<file path="config.mk">
export PLATFORM = ihp-sg13g2
export DESIGN_NAME = uart_stream_arb
export DESIGN_NICKNAME = d
export VERILOG_FILES = /design/src/rtl/uart_stream_arb.sv
export SDC_FILE = /design/constraint.sdc
export NUM_CORES = 1
export LEC_CHECK = 0
export BUFFER_PORTS_ARGS = -buffer_cell sg13g2_buf_2
export CORE_ASPECT_RATIO = 1.4
export CORE_MARGIN = 20
export CORE_UTILIZATION = 38
export CTS_BUF_LIST = sg13g2_buf_16
export CTS_CLUSTER_DIAMETER = 60
export DETAILED_ROUTE_END_ITERATION = 10
export PLACE_DENSITY = 0.91
export SLEW_MARGIN = 10
export SYNTH_ARGS = -nofsm -noshare
export SYNTH_HDL_FRONTEND = slang
export SYNTH_SLANG_ARGS = --single-unit
export TNS_END_PERCENT = 50
</file>
<file path="constraint.sdc">
create_clock -name S_AXIS_ACLK -period 1.2 [get_ports S_AXIS_ACLK]
set_input_delay 0.06 -clock S_AXIS_ACLK [delete_from_list [all_inputs] [get_ports S_AXIS_ACLK]]
set_output_delay 0.06 -clock S_AXIS_ACLK [all_outputs]
set_load 0.02 [all_outputs]
</file>
<file path="src/rtl/uart_stream_arb.sv">
// Round-robin, packet-locked arbiter feeding one AXI-Stream UART transmitter from NUM_REQ streams.
// Define UART_ARB_TIMEOUT_EN to force release of a granted requester that stalls TIMEOUT_CYCLES cycles.
module uart_stream_arb #(
  parameter int NUM_REQ        = 4,
  parameter int DATA_W         = 32,
  parameter int TIMEOUT_CYCLES = 1024
) (
  input  logic                        S_AXIS_ACLK,
  input  logic                        S_AXIS_ARESETN,
  input  logic [NUM_REQ-1:0]          S_AXIS_TVALID,
  input  logic [NUM_REQ*DATA_W-1:0]   S_AXIS_TDATA,
  input  logic [NUM_REQ-1:0]          S_AXIS_TLAST,
  output logic [NUM_REQ-1:0]          S_AXIS_TREADY,
  output logic                        M_AXIS_TVALID,
  output logic [DATA_W-1:0]           M_AXIS_TDATA,
  output logic                        M_AXIS_TLAST,
  input  logic                        M_AXIS_TREADY,
  output logic [$clog2(NUM_REQ)-1:0]  grant,
  output logic                        busy,
  output logic                        timeout_err
);

  localparam int GW = $clog2(NUM_REQ);

  if (NUM_REQ < 2 || NUM_REQ > 8 || TIMEOUT_CYCLES < 1) begin : g_param_check
    $error("uart_stream_arb: NUM_REQ must be 2..8 and TIMEOUT_CYCLES at least 1");
  end

  typedef enum logic {
    ST_IDLE,
    ST_XFER
  } state_e;

  state_e          state_q, state_d;
  logic [GW-1:0]   grant_q, grant_d;
  logic [GW-1:0]   last_q,  last_d;
  logic [GW-1:0]   pick;
  logic [GW-1:0]   cand;
  logic            found;
  int              idx;

`ifdef UART_ARB_TIMEOUT_EN
  localparam int CNT_W = $clog2(TIMEOUT_CYCLES + 1);
  logic [CNT_W-1:0] stall_cnt_q, stall_cnt_d;
  logic             timeout_err_q, timeout_err_d;
`endif

  // NOTE: every variable written here gets a default first, so no path can leave one
  // unassigned and infer a latch.
  always_comb begin
    state_d       = state_q;
    grant_d       = grant_q;
    last_d        = last_q;
    pick          = '0;
    cand          = '0;
    found         = 1'b0;
    idx           = 0;
    S_AXIS_TREADY = '0;
    M_AXIS_TVALID = 1'b0;
    M_AXIS_TDATA  = '0;
    M_AXIS_TLAST  = 1'b0;
`ifdef UART_ARB_TIMEOUT_EN
    stall_cnt_d   = '0;
    timeout_err_d = 1'b0;
`endif

    unique case (state_q)
      ST_IDLE: begin
        // Search starts one past the previous owner so every requester gets a turn.
        for (int k = 1; k <= NUM_REQ; k++) begin
          idx = int'(last_q) + k;
          if (idx >= NUM_REQ) idx = idx - NUM_REQ;
          cand = GW'(idx);
          if (!found && S_AXIS_TVALID[cand]) begin
            found = 1'b1;
            pick  = cand;
          end
        end
        if (found) begin
          state_d = ST_XFER;
          grant_d = pick;
        end
      end

      ST_XFER: begin
        M_AXIS_TVALID          = S_AXIS_TVALID[grant_q];
        M_AXIS_TDATA           = S_AXIS_TDATA[int'(grant_q)*DATA_W +: DATA_W];
        M_AXIS_TLAST           = S_AXIS_TLAST[grant_q];
        S_AXIS_TREADY[grant_q] = M_AXIS_TREADY;

        if (M_AXIS_TVALID && M_AXIS_TREADY && M_AXIS_TLAST) begin
          state_d = ST_IDLE;
          last_d  = grant_q;
        end
`ifdef UART_ARB_TIMEOUT_EN
        // Only an absent source counts as a stall; transmitter backpressure never does.
        if (S_AXIS_TVALID[grant_q]) begin
          stall_cnt_d = '0;
        end else if (stall_cnt_q == CNT_W'(TIMEOUT_CYCLES - 1)) begin
          state_d       = ST_IDLE;
          last_d        = grant_q;
          timeout_err_d = 1'b1;
        end else begin
          stall_cnt_d = stall_cnt_q + 1'b1;
        end
`endif
      end

      default: state_d = ST_IDLE;
    endcase
  end

  // NOTE: state registers use non-blocking assignments so every flop samples the
  // pre-edge value of every other flop, independent of statement order.
  always_ff @(posedge S_AXIS_ACLK) begin
    if (!S_AXIS_ARESETN) begin
      state_q <= ST_IDLE;
      grant_q <= '0;
      last_q  <= GW'(NUM_REQ - 1);
    end else begin
      state_q <= state_d;
      grant_q <= grant_d;
      last_q  <= last_d;
    end
  end

`ifdef UART_ARB_TIMEOUT_EN
  always_ff @(posedge S_AXIS_ACLK) begin
    if (!S_AXIS_ARESETN) begin
      stall_cnt_q   <= '0;
      timeout_err_q <= 1'b0;
    end else begin
      stall_cnt_q   <= stall_cnt_d;
      timeout_err_q <= timeout_err_d;
    end
  end

  assign timeout_err = timeout_err_q;
`else
  assign timeout_err = 1'b0;
`endif

  assign grant = grant_q;
  assign busy  = (state_q == ST_XFER);

endmodule

</file>
==> results of run 1 <==
## cells in the final DEF, fill, tap and decap left out, drive strengths merged
master and instances:
o21ai 6, nor2 7, mux4 33, mux2 4
tielo 1, nor4 1, nand3b 1, nand2b 6
or2 1, buf 198, dfrbpq 5, inv 7
nand2 6, tiehi 5, a21o 1, nor2b 2
and2 33, nand3 1, a21oi 7, a221oi 2
## through the flow
step           utilization  std cells  hold WS [ns]  area (um^2)  total power, uW
2_1_floorplan            -        141         0.147         2530              755
3_3_place_gp         0.665        323         0.259         4120             1030
3_5_place_dp         0.665        323         0.274         4120             1050
4_1_cts              0.688        327         0.148         4260             1500
5_1_grt              0.690        327         0.164         4270             1550
6_report             0.690        327         0.151         4270             1500
## critical path, stage by stage, from the launching register on
cell	delay, ns
dfrbpq_1	0.28
buf_4	0.22
mux4_1	0.27
and2_1	0.09
buf_2	0.10
## timing repair
item	CTS	global route
gates resized for setup	0	3
setup buffers	0	0
endpoints found under the hold margin	0	0
setup endpoints to repair	0	14
## cells by family after synthesis
family / share of synthesized area
muxes: 0.533
and+or+nand+nor: 0.203
AOI/OAI and AO/OA: 0.0661
other: 0.00581
DFF: 0.0981
buffers and inverters: 0.0938
## path summary, 6_finish.rpt
| kind | startpoint | cells after the start | endpoint |
|---|---|---|---|
| min reg2reg | last_q[0] | 2 | last_q[0] |
| max | grant[0] | 4 | M_AXIS_TDATA[21] |
| max reg2reg | grant[0] | 4 | last_q[1] |
| min | S_AXIS_ARESETN | 3 | grant[1] |
## cell type report
| class | count | area, um^2 | share of cell area |
|---|---|---|---|
| Clock inverter | 1 | 5.44 | 0.00127 |
| Timing Repair Buffer | 195 | 1800 | 0.422 |
| Multi-Input combinational cell | 111 | 2000 | 0.469 |
| Sequential cell | 5 | 245 | 0.0574 |
| Inverter | 6 | 32.7 | 0.00765 |
| Tie cell | 6 | 43.5 | 0.0102 |
| Clock buffer | 3 | 136 | 0.0319 |
## power groups by stage
stage	combinational [uW]	sequential [uW]	clock [uW]
after detailed placement	805	249	0
after floorplan	508	247	0
after CTS	807	248	445
final	811	248	443
after global placement	778	248	0
after global routing	852	250	453
## sequential cells by signal, summed over array words and instances, names as in the netlist
register / count
grant: 2
busy: 1
last_q: 2
## routing by layer
layer | up-vias | global-route usage
Metal5 | - | 0
Metal4 | 0 | 0.00925
Metal3 | 78 | 0.142
Metal2 | 833 | 0.285
Metal1 | 932 | -
==> summary.md, run 1 <==
| Metric | Value |
|---|---|
| P&R area growth vs syn | 71.0% |
| TritonCTS clock tree | done |
| Diodes inserted | 0 |
| Hpwl dp | 10500 um |
| Startpoint Class | register |
| Distinct cell type count after synthesis | 25 |
| Worst vdd ir | 12700 uV |
| DR WL Metal3 | about 4500 um |
| All-layer global routing usage | 0.103 |
| Synthesized cell area | 2500 um^2 |
| Filler Cells Inserted | 292 |
| Most used DFF post-synth | dfrbpq_1 |
| Max-cap violations | 0 |
| Synthesized flop and latch total | 5 |
| Clock Power Share | 0.295 |
| # Taps | 0 |
| Synth Warn # | 1 |
| P_int | 1080 uW |
| Top cells by count, synth | and2_1, mux4_1, nor2_1 |
| Switching part of the total | 0.281 |
| Register area share after synthesis | 0.0981 |
| Final Hold Vio Count | 0 |
| Input/output buffers | about 180 |
| Setup ws final | 0.0611 ns |
| Gp weighted congestion | about 0.65 |
| DRT iter0 DRCs | 160 |
| Post-route ant nets | 0 |
| Psw | 422 uW |
| Vias in the first global route | around 1800 |
| Io pins | 181 |
| Total clock sinks | 5 |
| Cells after Synth | 137 |
| Reg clk slew, reported paths | about 0.02 ns |
| Power density over the cells | 352 nW/um^2 |
| Via count | 1843 |
| Min-Delay Path Class | in2reg |
| Residual DRC | 0 |
| Slew headroom | 0.922 |
| Clock root cell | buf_16 |
| Worst slack at placement | 0.135 ns |
| Final worst path period share | 0.949 |
| Metal4 wire len | 568 um |
| Proportion of layout cells with a drive suffix above 1 | 0.590 |
| Core area | between 6000 and 7000 um^2 |
| Die height | 136 um |
| P_leak | approximately 0.16 uW |
| Mean post-synth cell area | 18.2 um^2 |
| Synth top area share | 0.504 |
| Max-fanout violation count | 0 |
| Seq pwr share | 0.165 |
| Row Count | 24 |
| RSZ-0062 raised after global routing | false |
| Setup Skew | around 0.00098 ns |
| DIE AREA | 14700 um^2 |
| WP data arrival | ~1.1 ns |
| Status | finished clean |
| First-pass DRT Iterations | 4 |
| Combinational share of power | 0.540 |
| Die W | 109 um |
| Worst Max-Slew Pin Slew | 0.194 ns |
| CTS Hold Bufs | 0 |
| Final Setup Violations | 0 |
| H-tree levels | 1 |
| Critical Path End Type | output port |
| Fin nets | around 470 |
| Initial antenna violation count | 0 |
| Largest net degree at the start of global routing | 9 |
| CTS buffer count | 3 |
| Final Critical Period | 1.14 ns |
| Routed length per instance | 34.9 um |
| Uppermost layer routed | Metal4 |
| Synth area leader | mux4_1 |
| First-pass GRT wire length | about 16000 um |
| DRT Wirelength | about 11000 um |
| Max clock buf depth | 2 |
| Required time of the critical path | 1.14 ns |
| Slew Limit Fails | 0 |
| Fmax | between 800 and 900 MHz |
| Worst setup path class | reg2out |
| Largest cells by area after synthesis | mux4_1, and2_1, dfrbpq_1 |
| Metal2 WL | 6350 um |
| Crit-path max FO | 8 |
| Starting density of the core | 0.404 |
| Worst reg2reg setup slack | 0.22 ns |
| Final setup TNS | 0 ns |
| Grt ovf | 0 |
| Via/cell ratio | 5.64 |
| Worst-Skew Late Latency | 0.12 ns |
Note: power is estimated with default switching activity, not from simulation.
==> inputs of run 2 (changes only) <==
CORE_UTILIZATION = 41   (was 38)
PLACE_DENSITY = 0.95   (was 0.91)
clock period = 1.4 ns   (was 1.2 ns; I/O delays follow)
==> run 2 against run 1 <==
Net effect:
- via count rose by 3.7%
- critical endpoint is now M_AXIS_TDATA[12]
- count of clock-buffer cells in the layout did not move
- sequential power fell by 14%
- critical path type unchanged
- worst hold slack improved by 0.010 ns
- largest cell class unchanged
- register-to-register slack improved by 0.11 ns
- utilization rose by 5.5 points
==> summary.md, run 2 (synthesis gave the netlist of run 1 again) <==
| Metric | Value |
|---|---|
| Setup ws final | 0.0704 ns (+0.00933 ns) |
| Filler Cells Inserted | 275 (-5.8%) |
| Final setup TNS | 0 ns (unchanged) |
| Slowest stage delay, CP | 0.33 ns (+0.05 ns) |
| Critical path's top delay family | buffers and inverters |
| Metal2 WL | 6420 um (+1.1%) |
| H-tree levels | 1 (unchanged) |
| Grt ovf | 0 (unchanged) |
| Largest net degree at the start of global routing | 9 (unchanged) |
| Commonest cells after routing, fill and taps aside | buf_2, mux4_1, and2_1 |
| Worst-path cell chain | buf_1, mux4_1, and2_1, buf_2 |
| Final Critical Period | around 1.3 ns |
| Fmax | 752 MHz |
| Max clock buf depth | 2 (unchanged) |
| Worst reg2reg setup slack | 0.33 ns (+0.11 ns) |
| P_leak | 0.128 uW (-21%) |
| Via/cell ratio | 5.81 (+3.1%) |
| Max-cap violations | 0 (unchanged) |
| Slew Limit Fails | 0 (unchanged) |
| Reg clk slew, reported paths | 0.02 ns (about the same) |
| Worst vdd ir | 4180 uV (-67%) |
| Hpwl dp | 10700 um (+1.9%) |
| Final Instance Count excl. Fillers | 329 (+0.61%) |
| Diodes inserted | 0 (unchanged) |
| DRT Wirelength | 11700 um (+2.2%) |
| Final Hold Vio Count | 0 (unchanged) |
| CTS Hold Bufs | 0 (unchanged) |
| DRT iter0 DRCs | 135 (-16%) |
| First-pass DRT Iterations | 4 (unchanged) |
| Most common cell after layout, fill and taps aside | buf_2 |
| Io pins | 181 (unchanged) |
| Clock root cell | buf_16 |
| Setup Skew | 0.000733 ns (-0.000248 ns) |
| Fin area | 4260 um^2 (-0.13%) |
| Starting density of the core | 0.437 (+0.0329) |
| Post-route ant nets | 0 (unchanged) |
| Setup repair bufs after CTS | 0 (unchanged) |
| First-pass GRT wire length | 15400 um (-0.97%) |
| P&R area growth vs syn | 70.8% |
| Placed instance area | 4120 um^2 (+0.18%) |
| Power density over the cells | 304 nW/um^2 (-14%) |
| Routed length per instance | 35.5 um (+1.6%) |
| CTS buffer count | 3 (unchanged) |
| Critical Path End Type | output port |
| DR WL Metal3 | 4720 um (+4.9%) |
| Crit-path max FO | 8 (unchanged) |
| Residual DRC | 0 (unchanged) |
| Row Count | 23 (-4.2%) |
| Input/output buffers | 179 (unchanged) |
| All-layer global routing usage | 0.108 (+0.00560) |
| RSZ-0062 raised after global routing | false |
| Final Setup Violations | 0 (unchanged) |
| Total clock sinks | 5 (unchanged) |
| TritonCTS clock tree | done |
| Worst slack at placement | 0.195 ns (+0.0599 ns) |
| Slew headroom | 0.867 (-0.0552) |
| Initial antenna violation count | 0 (unchanged) |
| Required time of the critical path | 1.33 ns (+0.19 ns) |
| Metal4 wire len | 525 um (-7.6%) |
| Core area | 5720 um^2 (-7.5%) |
| Max-fanout violation count | 0 (unchanged) |
| Placed insts | 325 (+0.62%) |
| WP data arrival | 1.26 ns (+0.18 ns) |
| Final worst path period share | 0.950 |
| Gates resized, CTS repair | 0 (unchanged) |
| Worst setup path class | reg2out |
| Die height | 132 um (-2.6%) |
| Startpoint Class | register |
| Min-Delay Path Class | in2reg |
| Proportion of layout cells with a drive suffix above 1 | 0.571 (-0.0188) |
| Die W | 106 um (-2.4%) |
| Worst path bufs/invs | 2 (unchanged) |
| Worst Max-Slew Pin Slew | 0.333 ns (+0.138 ns) |
| Fin nets | 469 (+0.43%) |
| DIE AREA | 14000 um^2 (-4.9%) |
| Vias in the first global route | 1783 (-0.50%) |
| Uppermost layer routed | Metal4 |
| CP max-delay cell | buf_1 |
| Status | finished clean |
| Via count | 1912 (+3.7%) |
| Worst-Skew Late Latency | 0.12 ns (about the same) |
| # Taps | 0 (unchanged) |
| Gp weighted congestion | 0.526 (-19%) |
==> run 2: layout make-up <==
cell class              instances  area [um^2]  share of cell area
inverters                       6         32.7             0.00766
tie cells                       6         43.5              0.0102
repair buffers                197         1800               0.422
clock buffers                   3          136              0.0319
clock inverters                 1         5.44             0.00128
multi-input cells             111         2000               0.470
flip-flops and latches          5          245              0.0574
==> run 2: power breakdown <==
group          internal (uW)  switching [uW]
logic                    412             293
registers                199            14.0
clock network            313            66.1
==> run 2: tightest hold or removal path, delay by kind of cell <==
family | cells | cell delay [ns]
buffers and inverters | 1 | 0.09
AO/OA/AOI/OAI | 2 | 0.08
==> run 2: final timing paths <==
path / from / to / depth (start not counted)
setup / recovery: grant[0] / M_AXIS_TDATA[12] / 4
hold / removal: S_AXIS_ARESETN / grant[1] / 3
setup reg to reg: grant[1] / last_q[1] / 5
hold reg to reg: busy / grant[1] / 2
==> run 2: through the flow <==
stage	power [uW]	hold WS, ns	util
2_1_floorplan	647	0.157	-
5_1_grt	1340	0.166	0.746
6_report	1300	0.161	0.746
3_3_place_gp	883	0.281	0.721
4_1_cts	1290	0.157	0.746
3_5_place_dp	912	0.283	0.721
==> run 2: per-layer routing <==
layer / vias to the layer above / GRT usage
Metal4: 0 / 0.00103
Metal3: 91 / 0.143
Metal5: - / 0
Metal2: 885 / 0.308
Metal1: 936 / -
==> inputs of run 3 (changes only) <==
BUFFER_PORTS_ARGS = -buffer_cell sg13g2_buf_4   (was -buffer_cell sg13g2_buf_2)
CORE_UTILIZATION = 38   (was 41)
PLACE_DENSITY = 0.91   (was 0.95)
SLEW_MARGIN = 30   (was 10)
clock period = 1.28 ns   (was 1.4 ns; I/O delays follow)
==> run 3 against run 2 <==
Net effect:
- non-clock buffer count shrank 1
- critical endpoint is now M_AXIS_TDATA[14]
- final cell count shrank 0.30%
- sequential power grew 9.9%
- first-iteration DRC count shrank 27%
- wire length grew 5.6%
- setup slack gained 0.0060 ns
- global-route usage grew 0.69 points
- clock skew is essentially flat
- register-to-register slack lost 0.08 ns
- clock power grew 9.0%
==> summary.md, run 3 (synthesis gave the netlist of run 1 again) <==
| Metric | Value |
|---|---|
| Status | finished clean |
| Combinational share of power | 0.588 (+0.045) |
| Startpoint Class | register |
| Setup ws final | 0.0764 ns (+0.00600 ns) |
| All-layer global routing usage | 0.115 (+0.00693) |
| Global routing Metal4 resource utilization | 0.00342 (+0.00240) |
| Placed instance area | 5110 um^2 (+24%) |
| Min-delay src | S_AXIS_ARESETN |
| Io pins | 181 (unchanged) |
| Initial antenna violation count | 0 (unchanged) |
| Residual DRC | 0 (unchanged) |
| Gp weighted congestion | 0.649 (+23%) |
| Min-Delay Path Class | in2reg |
| Core area | 6180 um^2 (+8.2%) |
| CTS Hold Bufs | 0 (unchanged) |
| TritonCTS clock tree | done |
| Fin nets | 468 (-0.21%) |
| Final Core Density | 0.850 (+0.104) |
| Worst Max-Slew Pin Slew | 0.235 ns (-0.0981 ns) |
| Hpwl dp | 11500 um (+7.3%) |
| Most common cell after layout, fill and taps aside | buf_4 |
| Clock Power Share | 0.263 (-0.029) |
| Fmax | 831 MHz |
| Reg clk slew, reported paths | 0.02 ns (about the same) |
| Routed length per instance | 37.6 um (+6.0%) |
| Max clock buf depth | 2 (unchanged) |
| Vias in the first global route | 1900 (+6.6%) |
| Largest net degree at the start of global routing | 9 (unchanged) |
| Final setup TNS | 0 ns (unchanged) |
| Final worst path period share | 0.940 |
| Input/output buffers | 179 (unchanged) |
| WP data arrival | 1.14 ns (-0.12 ns) |
| Fin area | 5260 um^2 (+23%) |
| RSZ-0062 raised after global routing | false |
| Die W | 109 um (+2.4%) |
| RR Startpoint | grant[0] |
| First-pass GRT wire length | 17400 um (+13%) |
| P_leak | 0.126 uW (-1.8%) |
| Commonest cells after routing, fill and taps aside | buf_4, mux4_1, and2_1 |
| First-pass DRT Iterations | 4 (unchanged) |
| Final Setup Violations | 0 (unchanged) |
| Worst-Skew Late Latency | 0.12 ns (about the same) |
| Worst slack at placement | 0.199 ns (+0.00395 ns) |
| Setup repair bufs after CTS | 0 (unchanged) |
| Critical Path End Type | output port |
| Gr busiest metal | Metal2 |
| Starting density of the core | 0.404 (-0.0329) |
| Total clock sinks | 5 (unchanged) |
| Grt ovf | 0 (unchanged) |
| Proportion of layout cells with a drive suffix above 1 | 0.576 (+0.00479) |
| Metal3 usage | 0.160 (+0.0167) |
| GR Layer Usage Metal2 | 0.325 (+0.0169) |
| Die height | 136 um (+2.7%) |
| Crit-path max FO | 8 (unchanged) |
| CP startpoint | grant[1] |
| Seq pwr share | 0.149 (-0.015) |
| Diodes inserted | 0 (unchanged) |
| Via count | 1882 (-1.6%) |
| Required time of the critical path | 1.22 ns (-0.11 ns) |
| Slew Limit Fails | 0 (unchanged) |
| Final Critical Period | 1.20 ns |
| # Taps | 0 (unchanged) |
| Setup Skew | 0.000526 ns (-0.000207 ns) |
| Post-route ant nets | 0 (unchanged) |
| Power density over the cells | 298 nW/um^2 (-1.9%) |
| Clock root cell | buf_16 |
| H-tree levels | 1 (unchanged) |
| DRT iter0 DRCs | 98 (-27%) |
| Worst vdd ir | 6140 uV (+47%) |
| DRT Wirelength | 12300 um (+5.6%) |
| P&R area growth vs syn | 111% |
| Psw | 411 uW (+10%) |
| Worst setup path class | reg2out |
| Max-fanout violation count | 0 (unchanged) |
| Max-cap violations | 0 (unchanged) |
| Switching part of the total | 0.262 (-0.0252) |
| CTS buffer count | 3 (unchanged) |
| Slew headroom | 0.906 (+0.0391) |
| Via/cell ratio | 5.74 (-1.3%) |
| Row Count | 24 (+4.3%) |
| Gates resized, CTS repair | 0 (unchanged) |
| P_int | 1160 uW (+25%) |
| Final Hold Vio Count | 0 (unchanged) |
| DIE AREA | 14700 um^2 (+5.2%) |
## run 3: cell type report
| type | instances | area, um^2 |
|---|---|---|
| flip-flops and latches | 5 | 245 |
| inverters | 6 | 32.7 |
| clock buffers | 3 | 136 |
| tie cells | 6 | 43.5 |
| clock inverters | 1 | 5.44 |
| fillers | 220 | 927 |
| repair buffers | 196 | 2790 |
| multi-input cells | 111 | 2000 |
## run 3: worst max-delay path: stages (launching register included)
cell      delay [ns]
dfrbpq_1        0.27
buf_2           0.17
buf_1           0.22
mux4_1          0.19
and2_1          0.09
buf_4           0.08
## run 3: worst paths after layout
path                       to  slack, ns  depth (start not counted)
max          M_AXIS_TDATA[14]       0.08                          5
min                  grant[0]       0.13                          3
max reg2reg         last_q[0]       0.25                          4
min reg2reg          grant[0]       0.43                          3
## run 3: per-layer routing
metal	routed length [um]	share of wire
Metal5	0	0
Metal4	415	0.034
Metal3	4960	0.40
Metal2	6950	0.56
## run 3: power groups by stage
stage          registers, uW  logic, uW  clock network (uW)
3_5_place_dp             235        921                   0
3_3_place_gp             233        892                   0
6_report                 234        921                 413
5_1_grt                  236        966                 426
4_1_cts                  234        923                 418
2_1_floorplan            232        476                   0
## run 3: stage by stage
stage / total power, uW / hold slack, ns / cells
CTS: 1570 / 0.122 / 328
floorplan: 708 / 0.151 / 141
finish: 1570 / 0.129 / 328
global route: 1630 / 0.133 / 328
global placement: 1130 / 0.246 / 324
detailed placement: 1160 / 0.245 / 324
